**config.mk**
```make
export PLATFORM = asap7
export DESIGN_NAME = stream2axi_writer
export DESIGN_NICKNAME = d
export VERILOG_FILES = /design/src/rtl/stream2axi_pkg.sv /design/src/rtl/stream2axi_fifo.sv /design/src/rtl/stream2axi_writer.sv
export SDC_FILE = /design/constraint.sdc
export NUM_CORES = 1
export LEC_CHECK = 0
export ABC_AREA = 0
export BUFFER_PORTS_ARGS = -buffer_cell BUFx2_ASAP7_75t_R
export CORE_MARGIN = 1
export CORE_UTILIZATION = 30
export CORNER = TC
export CTS_CLUSTER_SIZE = 28
export DETAILED_ROUTE_END_ITERATION = 16
export SETUP_SLACK_MARGIN = 2.0
export SLEW_MARGIN = 20
export SYNTH_ARGS = -nofsm -noshare
export SYNTH_HDL_FRONTEND = slang
export SYNTH_HIERARCHICAL = 1
export SYNTH_MINIMUM_KEEP_SIZE = 0
export SYNTH_SLANG_ARGS = --single-unit
```
**constraint.sdc**
```tcl
# times in ps, capacitances in fF
create_clock -name aclk -period 570 [get_ports aclk]
set_clock_uncertainty 15 [all_clocks]
set_input_delay 0 -clock aclk [delete_from_list [all_inputs] [get_ports aclk]]
set_output_delay 0 -clock aclk [all_outputs]
set_load 3 [all_outputs]
```
**src/rtl/stream2axi_pkg.sv**
```systemverilog
// Shared types and constant helpers for the stream-to-AXI burst writer.
// Contents: FSM state enum, beat-byte and full-burst-byte constant functions.
package stream2axi_pkg;

  typedef enum logic [1:0] {IDLE, AW, W, B} state_e;

  // Bytes carried by one data beat.
  function automatic int unsigned beat_bytes(input int unsigned d_width);
    return d_width / 8;
  endfunction

  // Bytes carried by a full burst of burst_len+1 beats.
  function automatic int unsigned burst_bytes(input int unsigned d_width,
                                              input int unsigned burst_len);
    return (burst_len + 1) * (d_width / 8);
  endfunction

endpackage

```
**src/rtl/stream2axi_fifo.sv**
```systemverilog
// First-word-fall-through FIFO buffering stream words ahead of the burst writer.
// Ports:
//   clk, rst       : clock, synchronous active-high reset
//   push, push_data: write request and word (ignored while full)
//   pop            : consume the head word (ignored while empty)
//   head           : current head word, valid whenever !empty
//   count          : number of buffered words (0..2**ADDR_BITS)
//   full, empty    : occupancy flags
module stream2axi_fifo #(
  parameter int unsigned DW        = 16,
  parameter int unsigned ADDR_BITS = 5
) (
  input  logic                 clk,
  input  logic                 rst,
  input  logic                 push,
  input  logic [DW-1:0]        push_data,
  input  logic                 pop,
  output logic [DW-1:0]        head,
  output logic [ADDR_BITS:0]   count,
  output logic                 full,
  output logic                 empty
);

  localparam int unsigned DEPTH = 1 << ADDR_BITS;

  typedef logic [ADDR_BITS:0] cnt_t;

  logic [DW-1:0]        mem [DEPTH];
  logic [ADDR_BITS-1:0] wptr_q, rptr_q;
  cnt_t                 count_q;
  logic                 do_push, do_pop;

  assign full    = (count_q == cnt_t'(DEPTH));
  assign empty   = (count_q == '0);
  assign do_push = push && !full;
  assign do_pop  = pop && !empty;
  assign head    = mem[rptr_q];
  assign count   = count_q;

  always_ff @(posedge clk) begin
    if (rst) begin
      wptr_q  <= '0;
      rptr_q  <= '0;
      count_q <= '0;
    end else begin
      if (do_push) wptr_q <= wptr_q + 1'b1;
      if (do_pop)  rptr_q <= rptr_q + 1'b1;
      unique case ({do_push, do_pop})
        2'b10:   count_q <= count_q + 1'b1;
        2'b01:   count_q <= count_q - 1'b1;
        default: count_q <= count_q;
      endcase
    end
  end

  // Storage needs no reset; only pointers and count define validity.
  always_ff @(posedge clk) begin
    if (do_push) mem[wptr_q] <= push_data;
  end

endmodule

```
**src/rtl/stream2axi_writer.sv**
```systemverilog
// Buffers a word stream and writes it out as meta-AXI4 bursts into a wrapping address region.
// Optional feature: define STREAM2AXI_TIMEOUT_FLUSH_EN to flush automatically after TIMEOUT
// idle cycles with words buffered; otherwise only s_flush forces partial bursts.
// Ports:
//   aclk, areset            : clock, synchronous active-high reset
//   s_valid/s_ready/s_data  : input word stream
//   s_flush                 : request to write out buffered words as a partial burst
//   awvalid/awready/awaddr/awlen : write-address channel
//   wvalid/wready/wlast/wdata    : write-data channel
//   bvalid/bready           : write-response channel
//   busy                    : burst in flight or words buffered
//   burst_cnt               : number of completed bursts (wraps at 2**32)
module stream2axi_writer
  import stream2axi_pkg::*;
#(
  parameter int unsigned A_WIDTH   = 25,
  parameter int unsigned D_WIDTH   = 16,
  parameter logic [7:0]  BURST_LEN = 8'd7,
  parameter int unsigned FIFO_AW   = 5,
  parameter int unsigned ADDR_BASE = 0,
  parameter int unsigned ADDR_SPAN = 4096,
  parameter logic [15:0] TIMEOUT   = 16'd64
) (
  input  logic               aclk,
  input  logic               areset,
  input  logic               s_valid,
  output logic               s_ready,
  input  logic [D_WIDTH-1:0] s_data,
  input  logic               s_flush,
  output logic               awvalid,
  input  logic               awready,
  output logic [A_WIDTH-1:0] awaddr,
  output logic [7:0]         awlen,
  output logic               wvalid,
  input  logic               wready,
  output logic               wlast,
  output logic [D_WIDTH-1:0] wdata,
  input  logic               bvalid,
  output logic               bready,
  output logic               busy,
  output logic [31:0]        burst_cnt
);

  typedef logic [A_WIDTH-1:0] addr_t;
  typedef logic [FIFO_AW:0]   cnt_t;

  localparam int unsigned BEAT_BYTES = beat_bytes(D_WIDTH);
  localparam int unsigned FULL_BYTES = burst_bytes(D_WIDTH, 32'(BURST_LEN));
  // Highest start address that still leaves room for a full burst.
  localparam addr_t       ADDR_LIMIT = addr_t'(ADDR_BASE + ADDR_SPAN - FULL_BYTES);
  localparam cnt_t        FULL_BEATS = cnt_t'(32'(BURST_LEN) + 32'd1);

  state_e      state_q, state_d;
  logic [7:0]  len_q, len_d;
  logic [7:0]  beat_q, beat_d;
  addr_t       cur_addr_q, cur_addr_d;
  logic [31:0] burst_cnt_q, burst_cnt_d;
  logic        flush_pending_q, flush_pending_d;

  cnt_t        fifo_count;
  logic        fifo_full, fifo_empty;
  logic        push, pop;
  logic        start;
  logic [7:0]  start_len;
  addr_t       next_addr;

  assign s_ready   = !fifo_full && !areset;
  assign push      = s_valid && s_ready;
  assign pop       = (state_q == W) && wready;
  assign busy      = (state_q != IDLE) || !fifo_empty;
  assign burst_cnt = burst_cnt_q;

  stream2axi_fifo #(
    .DW        (D_WIDTH),
    .ADDR_BITS (FIFO_AW)
  ) u_fifo (
    .clk       (aclk),
    .rst       (areset),
    .push      (push),
    .push_data (s_data),
    .pop       (pop),
    .head      (wdata),
    .count     (fifo_count),
    .full      (fifo_full),
    .empty     (fifo_empty)
  );

  assign start     = (state_q == IDLE) &&
                     ((fifo_count >= FULL_BEATS) || (flush_pending_q && fifo_count != '0));
  assign start_len = (fifo_count >= FULL_BEATS) ? BURST_LEN : 8'(fifo_count - 1'b1);
  assign next_addr = cur_addr_q + addr_t'((32'(len_q) + 32'd1) * BEAT_BYTES);

`ifdef STREAM2AXI_TIMEOUT_FLUSH_EN
  logic [15:0] idle_cnt_q, idle_cnt_d;
  logic        timeout_hit;

  always_comb begin
    idle_cnt_d = idle_cnt_q;
    if (state_q != IDLE || push || fifo_count == '0) begin
      idle_cnt_d = '0;
    end else if (idle_cnt_q != TIMEOUT) begin
      idle_cnt_d = idle_cnt_q + 16'd1;
    end
    // Fire once, on the cycle the counter reaches the limit.
    timeout_hit = (idle_cnt_d == TIMEOUT) && (idle_cnt_q != TIMEOUT);
  end

  always_ff @(posedge aclk) begin
    if (areset) idle_cnt_q <= '0;
    else        idle_cnt_q <= idle_cnt_d;
  end
`endif

  always_comb begin
    state_d         = state_q;
    len_d           = len_q;
    beat_d          = beat_q;
    cur_addr_d      = cur_addr_q;
    burst_cnt_d     = burst_cnt_q;
    flush_pending_d = flush_pending_q;
    awvalid         = 1'b0;
    awaddr          = '0;
    awlen           = '0;
    wvalid          = 1'b0;
    wlast           = 1'b0;
    bready          = 1'b0;

    unique case (state_q)
      IDLE: begin
        if (start) begin
          len_d   = start_len;
          beat_d  = '0;
          state_d = AW;
          // The burst drains everything buffered, so the flush is satisfied.
          if (32'(start_len) + 32'd1 == 32'(fifo_count)) flush_pending_d = 1'b0;
        end
      end
      AW: begin
        awvalid = 1'b1;
        awaddr  = cur_addr_q;
        awlen   = len_q;
        if (awready) state_d = W;
      end
      W: begin
        wvalid = 1'b1;
        wlast  = (beat_q == len_q);
        if (wready) begin
          beat_d = beat_q + 8'd1;
          if (wlast) state_d = B;
        end
      end
      B: begin
        bready = 1'b1;
        if (bvalid) begin
          burst_cnt_d = burst_cnt_q + 32'd1;
          cur_addr_d  = (next_addr > ADDR_LIMIT) ? addr_t'(ADDR_BASE) : next_addr;
          state_d     = IDLE;
        end
      end
      default: state_d = IDLE;
    endcase

    // A new flush request wins over the clear so a late request is never lost.
    if (s_flush && !(state_q == IDLE && fifo_count == '0)) flush_pending_d = 1'b1;
`ifdef STREAM2AXI_TIMEOUT_FLUSH_EN
    if (timeout_hit) flush_pending_d = 1'b1;
`endif
  end

  always_ff @(posedge aclk) begin
    if (areset) begin
      state_q         <= IDLE;
      len_q           <= '0;
      beat_q          <= '0;
      cur_addr_q      <= addr_t'(ADDR_BASE);
      burst_cnt_q     <= '0;
      flush_pending_q <= 1'b0;
    end else begin
      state_q         <= state_d;
      len_q           <= len_d;
      beat_q          <= beat_d;
      cur_addr_q      <= cur_addr_d;
      burst_cnt_q     <= burst_cnt_d;
      flush_pending_q <= flush_pending_d;
    end
  end

endmodule

```
==> flow_summary.json, run 1 <==
{
  "status": "complete, no violations",
  "grt_pass1_vias": 24300,
  "drive_gt1_share_pct": 23.7,
  "area_growth_syn_to_layout_pct": 4.56,
  "dieArea_sq_mm": 0.00155,
  "drv_cap": 0,
  "postSynthAreaPerCell_sq_um": 0.125,
  "synthAdderAreaFrac_pct": 0.209,
  "worstSetupPathType": "register to primary output",
  "antenna_cells": 0,
  "synth-main-ff-cell": "DFFHQNx1",
  "die_w_um": 39.4,
  "syn-cell-area_sq_um": 419,
  "clkLatencyLatePin_ps": 99,
  "synth_top_cell_area_share_pct": 41.1,
  "crit_end": "wdata[5]",
  "drt_first_iter_violations": 660,
  "drv_slew": 0,
  "p_leak_uw": 0.425,
  "tightest_slew_ps": 237,
  "routed_wl_um": 9230,
  "rsz0062_at_grt": "no",
  "die_y_um": 39.4,
  "io_pins": 110,
  "ys_ff_latch": 591,
  "regToRegEndpoint": "cur_addr_q[10]",
  "startpoint_type": "register",
  "core.rowCount": 138,
  "netlist_instances": 3360,
  "cts_tree": "built",
  "slew_headroom_pct": 25.9,
  "synth_xor_area_share_pct": 1.27,
  "irDropWorstVdd_mv": 4.00,
  "root_buffer": "BUFx8",
  "via_count": 28100,
  "clk_pin_slew_ps": 18,
  "synth_area_leader_cell": "DFFHQNx1",
  "crit_arrival_ps": 549,
  "cts_buffers": 35,
  "period_share_pct": 99.0,
  "htree_levels": 2,
  "fmax_mhz": 1770,
  "drcViolationCount": 0,
  "hold_viol": 0,
  "clock_sinks": 591,
  "finalPower_uw": 2730,
  "grt_util_all_layers_pct": 6.91,
  "hold_path.class": "input pin to register",
  "synth.top_cells.by_area": "DFFHQNx1, NAND2x1, AO21x1",
  "grt_pass1_wl_um": 13800,
  "rrSetupSlack_ps": 42,
  "avgRoutedWirePerCell_um": 2.50,
  "grt_overflow_total": 0,
  "grt_max_degree": 129,
  "drt-pass1-iter-count": 4,
  "synth.distinct_cells": 42,
  "min_period_ps": 564,
  "yosysWarnings": 33,
  "io_buffers": 95,
  "worstReg2RegStart": "len_q[0]",
  "routed_via_density": 7.62,
  "required_ps": 555,
  "dp_hpwl_um": 5470,
  "crit_path_end_kind": "primary output",
  "fin_setup_tns_ps": 0,
  "synth_compound_area_share_pct": 22.2,
  "cts_max_path_buffers": 3,
  "setup_viol": 0,
  "rr_worst_depth": 12,
  "power_density_mw_per_mm2": 6230,
  "async_flop_share_pct": 0,
  "synth_comb_area_leader": "simple AND/OR/NAND/NOR gates",
  "crit_fanout": 121,
  "core_sq_mm": 0.00139,
  "initial_core_util_pct": 30.1,
  "yosys.area_share.simple_pct": 25.9,
  "ant_nets": 0,
  "cts_setup_buffers": 0,
  "nNetsFinal": 3340,
  "globalplace.congestion": 0.552,
  "ys_seq_area_share_pct": 41.1
}
-- final cells by class --
| class | instances | area (sq um) |
|---|---|---|
| fillers | 6201 | 952 |
| multi-input cells | 2120 | 208 |
| flip-flops and latches | 591 | 172 |
| repair buffers | 215 | 17.5 |
| inverters | 337 | 14.8 |
| clock buffers | 51 | 13.3 |
| well taps | 346 | 10.1 |
| clock inverters | 12 | 1.69 |
| tie cells | 14 | 0.612 |
-- timing repair --
action	4_1_cts	5_1_grt
hold endpoints to repair	554	0
resized for setup	0	0
hold buffers	82	0
-- sequential cells by signal, summed over array words and instances, names as in the netlist, 2 cells and up, named ones only --
signal / count
len_q: 4
u_fifo/count: 6
state_q: 2
u_fifo/wptr_q: 5
cur_addr_q: 11
beat_q: 8
u_fifo/mem: 512
burst_cnt: 32
u_fifo/rptr_q: 5
-- worst max-delay path: stages (launching register included) --
cell      delay, ps
DFFHQNx3        117
BUFx24           55
OA211x2          77
OR3x1            36
AO33x2           42
OR2x2            25
BUFx2            24
-- cells by family (layout without fill, tap and decap cells) --
group	count (synthesis)	in the layout
adder cells (fa/ha/maj)	5	5
buffers and inverters	648	615
XOR/XNOR	33	33
AND/OR/NAND/NOR	1191	1191
AO/OA/AOI/OAI	891	891
other	1	14
flip-flops	591	591
-- layer usage --
layer  wire length, um  part of all wire [%]  vias to the layer above  track usage, %
M7                   0                     0                        -               0
M6                   0                     0                        0               0
M5                 102                   1.1                        0           0.714
M4                 748                   8.1                       93            1.48
M3                4290                    47                     1267            13.6
M2                4080                    44                    15700            17.9
M1                   -                     -                    11000               -
-- how the worst min path moves through the flow --
stage	from	to	slack, ps	cells after the start
after global placement	u_fifo/mem[11][3]	u_fifo/mem[11][3]	37	1
final	s_data[1]	u_fifo/mem[18][1]	4	4
after floorplan	areset	u_fifo/count[2]	-20	1
after global routing	s_data[13]	u_fifo/mem[30][13]	2	4
after CTS	s_data[2]	u_fifo/mem[15][2]	0.7	4
after detailed placement	u_fifo/mem[11][2]	u_fifo/mem[11][2]	37	1
-- Yosys cell counts, types with 11 or more instances --
cell type,instances
AND2x2,37
AND3x1,73
AND4x1,24
AO21x1,389
AO33x2,32
AOI21x1,12
BUFx2,258
BUFx3,39
BUFx6f,11
DFFHQNx1,591
INVx1,337
NAND2x1,442
NOR2x1,360
OA211x2,269
OA21x2,77
OAI21x1,101
OR2x2,36
OR3x1,163
OR4x1,20
XNOR2x2,28
-- metrics by stage --
step / cell area (sq um) / utilization (%) / hold slack, ps / setup slack, ps / cells
floorplan: 419 / - / -20.3 / 2.76 / 3373
global placement: 417 / 30.0 / 36.5 / 58.6 / 3539
CTS: 438 / 31.5 / 0.746 / 41.4 / 3684
finish: 438 / 31.5 / 3.80 / 5.56 / 3686
detailed placement: 417 / 30.0 / 36.7 / 53.2 / 3539
global route: 438 / 31.5 / 1.70 / 12.9 / 3686
-- power by group --
| part | internal [uW] | switching (uW) |
|---|---|---|
| sequential | 1320 | 48.1 |
| clock | 500 | 460 |
| combinational | 215 | 185 |
-- cell usage in the layout (no fill, tap or decap), types with 5 or more instances in the layout --
master and instances:
DFFHQNx1 588, NAND2x1 442, AO21x1 389, NOR2x1 360, INVx1 335, OA211x2 269
BUFx2 182, OR3x1 163, OAI21x1 101, OA21x2 77, AND3x1 73, AND2x2 37
OR2x2 36, AO33x2 32, BUFx16f 30, XNOR2x2 28, AND4x1 24, BUFx3 22
OR4x1 20, TIELOx1 14, BUFx6f 14, AOI21x1 12, AND5x2 9, AND3x4 8
OR5x1 6, INVx3 6, BUFx4f 6, BUFx8 5
Power figures use the tool's default switching activity.
==> inputs of run 2 (changes only) <==
Settings changed: CTS_BUF_LIST set to BUFx8_ASAP7_75t_R.
==> run 2 against run 1 <==
  * Count of clock-buffer cells in the layout increased by 37
  * Worst setup slack improved by 6.5 ps
  * Cell count increased by 1.8%
  * First-iteration DRC count decreased by 5.8%
  * Sequential power about the same
  * Non-clock buffer count increased by 1
  * Design area increased by 0.63%
  * Sequential share of layout area decreased by 0.25 points
  * Die area unchanged
  * Critical path depth unchanged
  * Largest power group unchanged
==> flow_summary.json, run 2 (synthesized netlist as in run 1, its figures left out) <==
{
  "status": "complete, no violations",
  "clkLatencyLatePin_ps": 95,
  "internal_power_uw": 2080,
  "area_growth_syn_to_layout_pct": 5.21,
  "routed_via_density": 7.60,
  "grt_pass1_vias": 24700,
  "crit_fanout": 121,
  "io_buffers": 95,
  "final_cell_mix": "DFFHQNx1, NAND2x1, AO21x1",
  "worstSetupPathType": "register to primary output",
  "switchingPower_uw": 689,
  "nNetsFinal": 3379,
  "htree_levels": 3,
  "clock_sinks": 591,
  "cts_tree": "built",
  "grt_pass1_wl_um": 14000,
  "grt_overflow_total": 0,
  "avgRoutedWirePerCell_um": 2.49,
  "period_share_pct": 97.9,
  "crit_path_end_kind": "primary output",
  "cts_max_path_buffers": 3,
  "root_buffer": "BUFx8",
  "globalplace.congestion": 0.552,
  "drive_gt1_share_pct": 24.3,
  "rsz0062_at_grt": "no",
  "clkPwrFrac_pct": 35.8,
  "die_w_um": 39.4,
  "largest_reg_flops": 512,
  "p_comb_share_pct": 14.5,
  "drv_slew": 0,
  "dp_hpwl_um": 5470,
  "hold_path.class": "input pin to register",
  "required_ps": 555,
  "final_common_cell": "DFFHQNx1",
  "p_leak_uw": 0.426,
  "hold_viol": 0,
  "grt_max_degree": 129,
  "timing.hold.ws_ps": 6.43,
  "drt-pass1-iter-count": 4,
  "ant_nets": 0,
  "tightest_slew_ps": 239,
  "regMostFlops": "u_fifo/mem",
  "antenna_cells": 0,
  "fin_setup_tns_ps": 0,
  "routed_wl_um": 9340,
  "fill_cells": 6249,
  "fmax_mhz": 1790,
  "startpoint_type": "register",
  "hold_depth": 4,
  "power_density_mw_per_mm2": 6270,
  "io_pins": 110,
  "rr_worst_depth": 12,
  "setup_viol": 0,
  "seqPwrFrac_pct": 49.6,
  "drcViolationCount": 0,
  "slew_headroom_pct": 25.2,
  "crit_arrival_ps": 543,
  "dieArea_sq_mm": 0.00155,
  "cts_buffers": 73,
  "core_sq_mm": 0.00139,
  "irDropWorstVdd_mv": 2.52,
  "clk_pin_slew_ps": 15,
  "grt_util_all_layers_pct": 7.06,
  "min_period_ps": 558,
  "die_y_um": 39.4,
  "via_count": 28500,
  "p_sw_share_pct": 24.9,
  "initial_core_util_pct": 30.1,
  "drv_cap": 0,
  "drt_first_iter_violations": 622,
  "core.rowCount": 138
}
==> run 2: cell types whose count changed in the layout (fill, tap and decap cells not counted), moves of 5 or more <==
cell     previous run  this run
INVx1             335       364
BUFx4f              6         0
BUFx8               5        88
INVx2               1         8
BUFx16f            30         0
INVx3               6         1
==> run 2: repair_timing <==
action | CTS | global route
endpoints found under the setup margin | 0 | 0
endpoints found under the hold margin | 554 | 0
gates resized for setup | 0 | 0
setup buffers | 0 | 0
hold buffers | 83 | 0
==> run 2: final timing paths <==
| kind | startpoint | endpoint | slack, ps |
|---|---|---|---|
| worst max-delay path | register | wdata[9] | 12 |
| worst min-delay path | s_data[11] | u_fifo/mem[23][11] | 6 |
| worst max register to register | len_q[0] | cur_addr_q[10] | 47 |
| worst min register to register | u_fifo/mem[11][1] | u_fifo/mem[11][1] | 37 |
==> run 2: power groups by stage <==
| stage | clock [uW] | sequential, uW | combinational (uW) |
|---|---|---|---|
| after floorplan | 0 | 1400 | 341 |
| final | 991 | 1370 | 402 |
| after global routing | 1050 | 1370 | 420 |
| after CTS | 1000 | 1370 | 401 |
| after detailed placement | 0 | 1410 | 384 |
| after global placement | 0 | 1410 | 383 |
==> run 2: cell type report <==
class / count / area (sq um) / area share, %
flip-flops and latches: 591 / 172 / 39.1
tie cells: 14 / 0.612 / 0.139
multi-input cells: 2120 / 208 / 47.1
well taps: 346 / 10.1 / 2.29
clock buffers: 88 / 15.4 / 3.49
clock inverters: 39 / 2.26 / 0.513
repair buffers: 216 / 17.6 / 3.99
inverters: 337 / 14.8 / 3.35
==> run 2: through the flow <==
stage | cells | setup slack [ps] | utilization [%] | instance area, sq um | total power (uW)
finish | 3751 | 12.1 | 31.7 | 441 | 2760
global route | 3751 | 14.5 | 31.7 | 441 | 2840
CTS | 3749 | 42.3 | 31.7 | 440 | 2780
detailed placement | 3539 | 53.2 | 30.0 | 417 | 1790
global placement | 3539 | 58.6 | 30.0 | 417 | 1790
floorplan | 3373 | 2.76 | - | 419 | 1740
==> run 2: critical path: stages (launching register included) <==
cell	delay, ps
DFFHQNx3	116
BUFx24	56
OA211x2	76
OR3x1	32
AO33x2	42
OR2x2	26
BUFx2	24
==> run 2: layer usage <==
metal	wire (um)	part of all wire (%)	up-vias	GRT usage (%)
M1	-	-	11100	-
M6	2	0.021	0	0
M2	4080	44	15900	17.9
M5	160	1.7	2	1.04
M4	796	8.5	134	2.03
M7	0	0	-	0
M3	4300	46	1383	13.5
